`src/rtl/qnet_dbg_pkg.sv`:
```
`default_nettype none
// ============================================================================
// Module   : qnet_dbg_pkg
// Purpose  : Shared debug types for the qnet trace recorders. Holds the trace
//            FSM state type, the reserved EMPTY state code, the qnet command
//            FSM state type, and the command-state to 6-bit code mapping.
// Ports    : none (package)
// Revision : 1.0 - initial release
// ============================================================================
package qnet_dbg_pkg;

  // Trace recorder states, as exported on trace_st_o.
  typedef enum logic [1:0] {
    TR_RUN    = 2'd0,
    TR_ARMED  = 2'd1,
    TR_POST   = 2'd2,
    TR_FROZEN = 2'd3
  } TYPE_TRACE_ST;

  // Reserved "no entry" code for the default 6-bit code width.
  localparam logic [5:0] c_qnet_st_empty = 6'd62;

  // qnet command FSM states. 62 is skipped on purpose because it is the
  // EMPTY marker in the trace buffer.
  typedef enum logic [5:0] {
    NOT_READY        = 6'd0,
    READY,
    NET_SET_NODE,
    NET_GET_NODE,
    NET_SET_NET,
    NET_GET_NET,
    NET_SET_TIME,
    NET_GET_TIME,
    NET_SYNC1,
    NET_SYNC2,
    NET_SYNC3,
    NET_SYNC4,
    NET_GET_OFF,
    NET_UPDT_OFF,
    NET_SET_DT,
    NET_GET_DT,
    NET_RST_TMR,
    NET_START_TMR,
    NET_GET_DT_P     = 6'd18,
    NET_RST_PROC_P   = 6'd19,
    NET_START_CORE_P = 6'd20,
    NET_STOP_CORE_P,
    NET_SET_COND_P,
    NET_CLR_COND_P,
    NET_GET_COND_P,
    NET_CUSTOM1_P,
    NET_CUSTOM2_P,
    LOC_SET_DT,
    LOC_GET_DT,
    LOC_START,
    LOC_STOP,
    SEND_CMD,
    WAIT_CMD_ACK,
    SEND_ACK,
    WAIT_CMD,
    WAIT_CMD_nACK    = 6'd35,
    ST_ERROR         = 6'd63
  } TYPE_QNET_CMD;

  // The enum encoding is the trace code, so the mapping is one-to-one.
  function automatic logic [5:0] qnet_cmd_code(input TYPE_QNET_CMD cmd);
    return 6'(cmd);
  endfunction

endpackage
`default_nettype wire

```
`src/rtl/qnet_trace_mem.sv`:
```
`default_nettype none
// ============================================================================
// Module   : qnet_trace_mem
// Purpose  : DEPTH x (ST_W + DW_W) circular register file for the state
//            trace. One write port, one registered read port, and an
//            asynchronous HIST_N-entry packed code view walking backwards
//            from a base index.
// Ports    : i_clk, i_rst_n (async, active-low), i_clr (sync clear),
//            i_we/i_wa/i_wcode/i_wdw write port,
//            i_ra -> o_rd_code/o_rd_dw (1-cycle latency),
//            i_hist_base -> o_hist (combinational, base entry in MSBs)
// Revision : 1.0 - initial release
// ============================================================================
module qnet_trace_mem #(
  parameter int              ST_W   = 6,
  parameter int              DW_W   = 16,
  parameter int              DEPTH  = 16,
  parameter int              HIST_N = 5,
  parameter logic [ST_W-1:0] EMPTY  = '1
) (
  input  logic                       i_clk,
  input  logic                       i_rst_n,
  input  logic                       i_clr,
  input  logic                       i_we,
  input  logic [$clog2(DEPTH)-1:0]   i_wa,
  input  logic [ST_W-1:0]            i_wcode,
  input  logic [DW_W-1:0]            i_wdw,
  input  logic [$clog2(DEPTH)-1:0]   i_ra,
  input  logic [$clog2(DEPTH)-1:0]   i_hist_base,
  output logic [ST_W-1:0]            o_rd_code,
  output logic [DW_W-1:0]            o_rd_dw,
  output logic [ST_W*HIST_N-1:0]     o_hist
);

  localparam int AW = $clog2(DEPTH);

  logic [ST_W-1:0] w_code [DEPTH];
  logic [DW_W-1:0] w_dw   [DEPTH];

  // One register per entry so each can carry its own reset code:
  // entry 0 holds code 0 (the FSM's reset state), the rest are EMPTY.
  for (genvar g = 0; g < DEPTH; g++) begin : g_entry
    localparam logic [ST_W-1:0] c_rst_code = (g == 0) ? '0 : EMPTY;
    logic [ST_W-1:0] r_code;
    logic [DW_W-1:0] r_dw;

    always_ff @(posedge i_clk or negedge i_rst_n) begin
      if (!i_rst_n) begin
        r_code <= c_rst_code;
        r_dw   <= '0;
      end else if (i_clr) begin
        r_code <= c_rst_code;
        r_dw   <= '0;
      end else if (i_we && (i_wa == AW'(g))) begin
        r_code <= i_wcode;
        r_dw   <= i_wdw;
      end
    end

    assign w_code[g] = r_code;
    assign w_dw[g]   = r_dw;
  end

  // Registered read sees pre-write contents on a same-cycle write.
  always_ff @(posedge i_clk or negedge i_rst_n) begin
    if (!i_rst_n) begin
      o_rd_code <= '0;
      o_rd_dw   <= '0;
    end else begin
      o_rd_code <= w_code[i_ra];
      o_rd_dw   <= w_dw[i_ra];
    end
  end

  for (genvar k = 0; k < HIST_N; k++) begin : g_hist
    assign o_hist[(HIST_N-1-k)*ST_W +: ST_W] = w_code[i_hist_base - AW'(k)];
  end

endmodule
`default_nettype wire

```
`src/rtl/qnet_st_trace.sv`:
```
`default_nettype none
// ============================================================================
// Module   : qnet_st_trace
// Purpose  : State-transition trace recorder for qnet FSMs. Every change of
//            state (cur != nxt) is logged as {code, dwell} in a circular
//            history, with a trigger-armed freeze after a programmable number
//            of post-trigger entries and random-access readout.
// Ports    : st_clk_i, st_rst_ni (async, active-low)
//            cur_st_i/nxt_st_i   monitored FSM state codes
//            clr_i               clear trace, back to RUN
//            arm_i/trig_code_i/post_i  trigger control
//            rd_idx_i -> rd_code_o/rd_dw_o (registered, 0 = newest)
//            hist_o              last HIST_N codes, newest in MSBs
//            trace_st_o, cnt_o, ovf_o  status
// Revision : 1.0 - initial release
// ============================================================================
module qnet_st_trace
  import qnet_dbg_pkg::*;
#(
  parameter int ST_W   = 6,
  parameter int DEPTH  = 16,
  parameter int HIST_N = 5,
  parameter int DW_W   = 16
) (
  input  logic                       st_clk_i,
  input  logic                       st_rst_ni,
  input  logic [ST_W-1:0]            cur_st_i,
  input  logic [ST_W-1:0]            nxt_st_i,
  input  logic                       clr_i,
  input  logic                       arm_i,
  input  logic [ST_W-1:0]            trig_code_i,
  input  logic [$clog2(DEPTH)-1:0]   post_i,
  input  logic [$clog2(DEPTH)-1:0]   rd_idx_i,
  output logic [ST_W-1:0]            rd_code_o,
  output logic [DW_W-1:0]            rd_dw_o,
  output logic [ST_W*HIST_N-1:0]     hist_o,
  output logic [1:0]                 trace_st_o,
  output logic [$clog2(DEPTH):0]     cnt_o,
  output logic                       ovf_o
);

  localparam int              AW      = $clog2(DEPTH);
  localparam logic [ST_W-1:0] c_empty = ST_W'((1 << ST_W) - 2);
  localparam logic [AW:0]     c_depth = (AW+1)'(DEPTH);

  TYPE_TRACE_ST    r_st, w_st_nxt;
  logic [AW-1:0]   r_wr_ptr;
  logic [AW-1:0]   r_pcnt, w_pcnt_nxt;
  logic [AW:0]     r_cnt;
  logic            r_ovf;
  logic [DW_W-1:0] r_dw_cnt;

  logic            w_chg, w_we, w_trig;
  logic [DW_W-1:0] w_dwell;
  logic [AW-1:0]   w_rd_addr, w_hist_base;

  assign w_chg   = (cur_st_i != nxt_st_i);
  assign w_we    = w_chg && (r_st != TR_FROZEN) && !clr_i;
  assign w_trig  = (nxt_st_i == trig_code_i);
  assign w_dwell = (&r_dw_cnt) ? r_dw_cnt : r_dw_cnt + 1'b1;

  assign w_rd_addr = r_wr_ptr - AW'(1) - rd_idx_i;
  // Until the first entry is recorded, the seeded entry 0 (reset state code)
  // is shown as the newest code so hist_o reflects the FSM's reset state.
  assign w_hist_base = (r_cnt == '0) ? r_wr_ptr : r_wr_ptr - AW'(1);

  always_ff @(posedge st_clk_i or negedge st_rst_ni) begin
    if (!st_rst_ni) begin
      r_st <= TR_RUN;
      r_pcnt <= '0;
    end else begin
      r_st <= w_st_nxt;
      r_pcnt <= w_pcnt_nxt;
    end
  end

  always_comb begin
    w_st_nxt   = r_st;
    w_pcnt_nxt = r_pcnt;
    case (r_st)
      TR_RUN: begin
        if (arm_i) w_st_nxt = TR_ARMED;
      end
      TR_ARMED: begin
        if (w_we && w_trig) begin
          if (post_i == '0) begin
            w_st_nxt = TR_FROZEN;
          end else begin
            w_st_nxt   = TR_POST;
            w_pcnt_nxt = post_i;
          end
        end
      end
      TR_POST: begin
        if (w_we) begin
          w_pcnt_nxt = r_pcnt - AW'(1);
          if (r_pcnt == AW'(1)) w_st_nxt = TR_FROZEN;
        end
      end
      default: ;
    endcase
    if (clr_i) begin
      w_st_nxt   = TR_RUN;
      w_pcnt_nxt = '0;
    end
  end

  always_ff @(posedge st_clk_i or negedge st_rst_ni) begin
    if (!st_rst_ni) begin
      r_wr_ptr <= '0;
      r_cnt    <= '0;
      r_ovf    <= 1'b0;
      r_dw_cnt <= '0;
    end else if (clr_i) begin
      r_wr_ptr <= '0;
      r_cnt    <= '0;
      r_ovf    <= 1'b0;
      r_dw_cnt <= '0;
    end else begin
      if (w_we) begin
        r_wr_ptr <= r_wr_ptr + AW'(1);
        r_dw_cnt <= '0;
        if (r_cnt == c_depth) r_ovf <= 1'b1;
        else                  r_cnt <= r_cnt + 1'b1;
      end else if ((r_st != TR_FROZEN) && !(&r_dw_cnt)) begin
        r_dw_cnt <= r_dw_cnt + 1'b1;
      end
    end
  end

  qnet_trace_mem #(
    .ST_W   (ST_W),
    .DW_W   (DW_W),
    .DEPTH  (DEPTH),
    .HIST_N (HIST_N),
    .EMPTY  (c_empty)
  ) u_mem (
    .i_clk       (st_clk_i),
    .i_rst_n     (st_rst_ni),
    .i_clr       (clr_i),
    .i_we        (w_we),
    .i_wa        (r_wr_ptr),
    .i_wcode     (nxt_st_i),
    .i_wdw       (w_dwell),
    .i_ra        (w_rd_addr),
    .i_hist_base (w_hist_base),
    .o_rd_code   (rd_code_o),
    .o_rd_dw     (rd_dw_o),
    .o_hist      (hist_o)
  );

  assign trace_st_o = r_st;
  assign cnt_o      = r_cnt;
  assign ovf_o      = r_ovf;

endmodule
`default_nettype wire

```
`config.mk`:
```
export PLATFORM = asap7
export DESIGN_NAME = qnet_st_trace
export DESIGN_NICKNAME = d
export VERILOG_FILES = /design/src/rtl/qnet_dbg_pkg.sv /design/src/rtl/qnet_trace_mem.sv /design/src/rtl/qnet_st_trace.sv
export SDC_FILE = /design/constraint.sdc
export NUM_CORES = 1
export LEC_CHECK = 0
export ABC_AREA = 1
export BUFFER_PORTS_ARGS = -buffer_cell BUFx2_ASAP7_75t_R
export CAP_MARGIN = 20
export CORE_UTILIZATION = 48
export CORNER = TC
export DETAILED_ROUTE_END_ITERATION = 7
export PLACE_DENSITY = 0.66
export SYNTH_ARGS = -nofsm -noshare
export SYNTH_HDL_FRONTEND = slang
export SYNTH_SLANG_ARGS = --single-unit
```
`constraint.sdc`:
```
# times in ps, capacitances in fF
create_clock -name st_clk_i -period 620 [get_ports st_clk_i]
set_input_delay 186 -clock st_clk_i [delete_from_list [all_inputs] [get_ports st_clk_i]]
set_output_delay 186 -clock st_clk_i [all_outputs]
set_load 2 [all_outputs]
```
==> impl_metrics.csv, run 1 <==
group,metric,value,unit
routing,ant_nets,0,
routing,wl_m4,1.165,mm
grt,grt_overflow_total,0,
setup_path,critPathBufInv,5,
synthesis,async_reset_ff_share,100.0,%
routing,num_vias,29814,
setup_path,worstSetupPathType,"register to primary output",
cells_and_area,design_area,448.3,µm²
place,place.gp.congestion,0.6027,
grt,track_usage,13.52,%
place,port_buffers,89,
cts,cts-buffers-inserted,24,
power_and_ir_drop,p_leak,323.1,nW
synthesis,yosysSeqAreaShare,38.98,%
synthesis,ys_ff_latch,406,
cts,clk_pin_slew_worst_paths,18,ps
run_status,violations,"negative setup slack",
routing,firstDrtPassIters,4,
grt,grt_pass1_vias,26816,
synthesis,yosysTopAreaCellShare,38.98,%
sta,slew_headroom,23.08,%
place,place_ws,11.78,ps
place,place_inst,3645,
setup_path,crit_path_frequent_cell,"BUFx3",
setup_path,rrSetupSlack,114,ps
grt,grt_pass1_wl,15.86,mm
min_path,min_path_type,"register to register",
cells_and_area,layout.cells.non_filler,3772,
setup_path,cp-start-kind,"register",
sta,max_freq,1520,MHz
synthesis,synth_ff_type,"DFFASRHQNx1",
sta,rsz0062_at_grt,"yes",
cells_and_area,layout-drive-gt1-share,20.60,%
cells_and_area,n_antenna_cell,0,
floorplanning,initial_utilization,48.67,%
routing,m2_length,3.539,mm
cts,cts_hold_buffers,0,
sta,setup_viol_count_final,30,
synthesis,avgSynthCellArea,0.1302,µm²
cells_and_area,post-route-util,55.25,%
setup_path,ff2ff_path_depth,12,
sta,tightest_slew,246.2,ps
routing,avgRoutedWirePerCell,2.838,µm
cells_and_area,multi_input_area,217.5,µm²
setup_path,path_cells,"NAND2x2 -> NOR2x2 -> BUFx6f -> NAND3x2 -> NAND2x2 -> BUFx3 -> BUFx3 -> NAND2x1 -> XOR2x2 -> BUFx6f -> AOI21x1 -> OAI21x1 -> NAND2x1 -> BUFx3",
min_path,min_from,"u_mem.g_entry[0].r_dw[13]",
cts,clockBufferDepth,3,
grt,grt_max_degree,134,
floorplanning,placeableCoreArea,811.4,µm²
sta,layout_setup_ws,-37.73,ps
run_status,status,"finished with violations",
sta,hold_viol,0,
power_and_ir_drop,power_density,10380,mW/mm²
cts,clock_sink_count,406,
power_and_ir_drop,peakVddDrop,6.669,mV
setup_path,crit_fanout,6,
setup_path,cpLargestDelayFamily,"simple AND/OR/NAND/NOR gates",
sta,clock_skew,10.07,ps
setup_path,r2r-end,"u_mem.o_rd_dw[15]",
setup_path,cp_slowest_stage_delay,70,ps
routing,routed_wl,10.70,mm
synthesis,synthCells,3034,
floorplanning,dieArea,941.4,µm²
sta,finalSetupTns,-762.0,ps
routing,route.m3.wl,5.653,mm
setup_path,crit_slowest_cell,"DFFASRHQNx1",
cts,cts_tree,"built",
cts,htree_levels,1,
cells_and_area,seq_area,153.9,µm²
synthesis,ys_warn_count,1,
setup_path,crit-reg2reg-launch,"r_wr_ptr[0]",
synthesis,yosys.area.top_type,"DFFASRHQNx1",
floorplanning,die_w,30.68,µm
floorplanning,rows,105,
sta,hold_slack,69.04,ps
place,hpwl,7.012,mm
cells_and_area,fin_nets,3524,
floorplanning,fp.dieH,30.68,µm
min_path,hold_end,"u_mem.g_entry[0].r_dw[13]",
run,maxCapViolations,0,
synthesis,yosysUniqueCellTypes,32,
routing,first_iter_violations,552,
synthesis,synth.most_common_cell,"AO21x1",
power_and_ir_drop,fin_total_pwr,4.652,mW
cts,clk_latency,99,ps
synthesis,netlist_area,394.9,µm²
routing,vias_per_cell,7.904,
min_path,hold_path_depth,2,
cells_and_area,fillers,4203,
setup_path,cp-end-kind,"primary output",
place,placed_area,418.4,µm²
sta,min_period,657.7,ps
setup_path,cp.required,434,ps
synthesis,synth.cells.most_frequent,"AO21x1 (504), DFFASRHQNx1 (406), NOR2x1 (377)",
sta,period_share,106.1,%
setup_path,arrival,472,ps
routing,drc,0,
sta,slew_viol_final,0,
cts,cts_root_buf,"BUFx8",
synthesis,yosys-top-cells-area,"DFFASRHQNx1 (39%), AO21x1 (11%), OAI21x1 (10%)",
floorplanning,num_io_pins,90,
cells_and_area,areaGrowthSynthToFinish,13.52,%
flip-flops by register name (all words and copies together) (netlist names):
signal / cells
r_dw_cnt: 16
u_mem.o_rd_code: 6
u_mem.g_entry.r_code: 96
r_pcnt: 4
cnt_o: 5
r_wr_ptr: 4
u_mem.o_rd_dw: 16
u_mem.g_entry.r_dw: 256
ovf_o: 1
trace_st_o: 2
worst register-to-register path, stage by stage, from the launching register on:
cell         delay (ps)
DFFASRHQNx1          60
BUFx6f               26
INVx1                22
BUFx3                34
AND2x2               29
FAx1                 42
BUFx3                27
BUFx10               36
AO21x1              124
AO21x1               25
AOI21x1              12
OA21x2               27
OR2x2                19
cell type report:
cell class / count / area share (%)
Sequential cell: 406 / 34.33
Inverter: 271 / 2.729
Tie cell: 406 / 3.962
Timing Repair Buffer: 255 / 6.564
Tap cell: 263 / 1.711
Multi-Input combinational cell: 2128 / 48.52
Clock inverter: 7 / 0.1366
Clock buffer: 36 / 2.049
layout by cell type, fill, tap and decap left out, drive strengths merged, types with 18 or more instances in the layout:
cell type / synthesis / final
AO21: 504 / 504
DFFASRHQN: 406 / 406
TIEHI: 1 / 406
NOR2: 378 / 378
OAI21: 347 / 347
BUF: 230 / 291
INV: 271 / 278
AOI21: 246 / 246
NAND2: 227 / 228
OA21: 123 / 123
OR2: 83 / 83
AND3: 64 / 64
AND2: 50 / 50
XOR2: 31 / 32
OR3: 27 / 27
NAND3: 18 / 18
routing by layer:
layer	global-route usage [%]	up-vias	part of all wire [%]
M2	30.75	16985	33
M3	29.68	2131	53
M6	0	0	0
M5	2.914	0	3.2
M1	-	10488	-
M4	2.214	210	11
M7	0	-	0
power breakdown:
group	switching (mW)	internal, mW
logic	2.00	1.38
registers	0.0665	0.601
clock network	0.285	0.313
logic make-up after synthesis:
family                   Yosys count  synth area share (%)
buffers and inverters            501                 7.632
XOR/XNOR                          39                 1.588
flip-flops                       406                 38.98
AND/OR/NAND/NOR                  853                 19.36
AO/OA/AOI/OAI                   1232                 32.33
adder cells (fa/ha/maj)            2                0.1034
other                              1               0.01108
how the worst max path moves through the flow:
stage | from | end | cells past startpoint
final | cnt_o[3] | hist_o[11] | 14
after global routing | cnt_o[2] | hist_o[11] | 14
after CTS | cnt_o[0] | hist_o[18] | 13
after detailed placement | cnt_o[0] | hist_o[28] | 12
after global placement | cnt_o[0] | hist_o[28] | 12
after floorplan | cnt_o[0] | hist_o[13] | 11
timing repair:
item,4_1_cts,5_1_grt
endpoints found under the setup margin,30,30
gates resized for setup,193,38
setup buffers,45,21
pin swaps,67,54
cloned,14,6
(Power assumes the default switching activity.)
==> inputs of run 2 (changes only) <==
Settings changed: CORE_UTILIZATION 48 to 35, PLACE_DENSITY 0.66 to unset.
==> impl_metrics.csv, run 2 (synthesis gave the netlist of run 1 again) <==
group,metric,value,unit
run_status,status,"finished with violations",
run_status,violations,"negative setup slack",
sta,slew_viol_final,0,
routing,firstDrtPassIters,4,
setup_path,cp-start-kind,"register",
cells_and_area,final_cell_mix,"AO21x1 (503), DFFASRHQNx1 (406), TIEHIx1 (406), OAI21x1 (347), NOR2x1 (293)",
cts,htree_levels,1,
routing,num_vias,29559,
floorplanning,fp.dieH,35.59,µm
grt,grt_pass1_vias,25311,
sta,hold_viol,0,
setup_path,cp.required,434,ps
grt,track_usage,10.08,%
setup_path,critPathBufInv,2,
sta,max_freq,1519,MHz
run,maxCapViolations,0,
cts,cts-buffers-inserted,25,
grt,use_m3,21.56,%
sta,hold_slack,68.52,ps
cells_and_area,areaGrowthSynthToFinish,13.68,%
sta,slew_headroom,14.55,%
sta,clock_skew,11.32,ps
cells_and_area,layout-drive-gt1-share,20.48,%
floorplanning,die_w,35.59,µm
cts,cts_root_buf,"BUFx8",
cells_and_area,largest-register,"u_mem.g_entry.r_dw",
sta,tightest_slew,273.4,ps
sta,setup_viol_count_final,30,
setup_path,crit_fanout,36,
grt,grt_max_degree,108,
setup_path,path_cells,"NAND2x2 -> NOR2x2 -> NAND3x1 -> BUFx10 -> AOI21x1 -> NOR2x2 -> NAND2x1 -> AOI21x1 -> OAI21x1 -> NAND2x1 -> BUFx2",
place,place.gp.congestion,0.5923,
floorplanning,placeableCoreArea,0.001123,mm²
routing,routed_wl,10.97,mm
power_and_ir_drop,p_leak,321.9,nW
routing,first_iter_violations,585,
min_path,min_path_type,"register to register",
grt,grt_overflow_total,0,
routing,drc,0,
cells_and_area,fillers,5606,
setup_path,crit_slowest_cell,"DFFASRHQNx1",
cts,cts_tree,"built",
cells_and_area,final_common_cell,"AO21x1",
place,hpwl,7.179,mm
cells_and_area,top_regs,"u_mem.g_entry.r_dw x256, u_mem.g_entry.r_code x96",
grt,m4_usage,1.700,%
setup_path,arrival,472,ps
floorplanning,dieArea,0.001267,mm²
setup_path,cp-end-kind,"primary output",
power_and_ir_drop,power_density,10290,mW/mm²
sta,min_period,658.1,ps
routing,avgRoutedWirePerCell,2.866,µm
cts,clk_latency,101,ps
setup_path,cp_slowest_stage_delay,71,ps
grt,busiest_layer,"M2",
floorplanning,rows,124,
place,place_ws,23.66,ps
place,port_buffers,89,
cts,clockBufferDepth,3,
routing,ant_nets,0,
floorplanning,num_io_pins,90,
cells_and_area,n_antenna_cell,0,
sta,layout_setup_ws,-38.13,ps
setup_path,worstSetupPathType,"register to primary output",
grt,grt_pass1_wl,15.87,mm
sta,period_share,106.1,%
power_and_ir_drop,peakVddDrop,5.290,mV
cts,clock_sink_count,406,
cts,clk_pin_slew_worst_paths,20,ps
routing,vias_per_cell,7.726,
floorplanning,initial_utilization,35.17,%
cells_and_area,largest_register_ffs,256,
grt,m2_usage,24.23,%
sta,rsz0062_at_grt,"yes",
setup_path,cpLargestDelayFamily,"simple AND/OR/NAND/NOR gates",
cells_and_area,fin_nets,3532,
==> run 2: changes by cell type in the layout (fill, tap and decap cells not counted), moves of 4 or more <==
cell	previous run	this run
BUFx6f	42	54
BUFx12f	20	10
NOR2x1	284	293
NOR2x2	94	85
BUFx3	120	114
BUFx4f	2	6
==> run 2: per-stage QoR <==
stage               power, mW  utilization, %  instance area, µm²  setup TNS (ps)  std cells
floorplan               3.053               -               412.6               0       3439
global placement        3.616           37.46               420.5               0       3701
detailed placement      3.612           37.46               420.5               0       3701
CTS                     4.524           39.50               443.4          -847.3       3803
global route            4.781           39.98               448.9           -1248       3826
finish                  4.620           39.98               448.9          -809.3       3826
==> run 2: path summary, 6_finish.rpt <==
path | from | end | slack [ps] | depth (start not counted)
min in group asynchronous | st_rst_ni | u_mem.o_rd_dw[10] | 92 | 1
hold / removal | u_mem.g_entry[0].r_dw[13] | u_mem.g_entry[0].r_dw[13] | 69 | 2
setup / recovery | cnt_o[2] | hist_o[9] | -38 | 11
setup reg to reg | r_wr_ptr[0] | u_mem.o_rd_dw[2] | 151 | 12
max in group asynchronous | st_rst_ni | u_mem.g_entry[5].r_code[2] | 322 | 2
hold reg to reg | u_mem.g_entry[0].r_dw[13] | u_mem.g_entry[0].r_dw[13] | 69 | 2
==> run 2: layer usage <==
layer  wire, µm  up-vias  share of wire [%]
M4          994      140                9.1
M7            0        -                  0
M1            -    10504                  -
M6            0        0                  0
M2         4076    17208                 37
M5          207        0                1.9
M3         5687     1707                 52
==> run 2: repair_timing <==
item,4_1_cts,5_1_grt
hold buffers,0,0
cloned,11,5
pin swaps,46,51
setup buffers,49,19
setup endpoints to repair,30,30
resized for setup,160,70
==> run 2: layout make-up <==
type | instances | area [µm²] | area share (%)
sequential | 406 | 153.9 | 34.29
clock inverter | 8 | 0.8019 | 0.1786
multi-input combinational | 2129 | 216.8 | 48.30
timing repair buffer | 261 | 29.32 | 6.532
tap | 311 | 9.069 | 2.020
clock buffer | 34 | 8.879 | 1.978
tie | 406 | 17.76 | 3.956
inverter | 271 | 12.32 | 2.745
==> run 2: worst reg2reg max path, delay by kind of cell, from the launching register on <==
kind	cells	stage delay (ps)
buffers and inverters	5	177
AOI/OAI and AO/OA	4	98
DFF	1	84
and+or+nand+nor	2	38
adders and majority gates	1	37
==> run 2: where the power goes <==
group | internal, mW | switching, mW | leakage (nW) | total [mW]
logic | 1.35 | 2.01 | 246 | 3.36
clock network | 0.305 | 0.287 | 14.7 | 0.592
registers | 0.601 | 0.0650 | 61.7 | 0.666
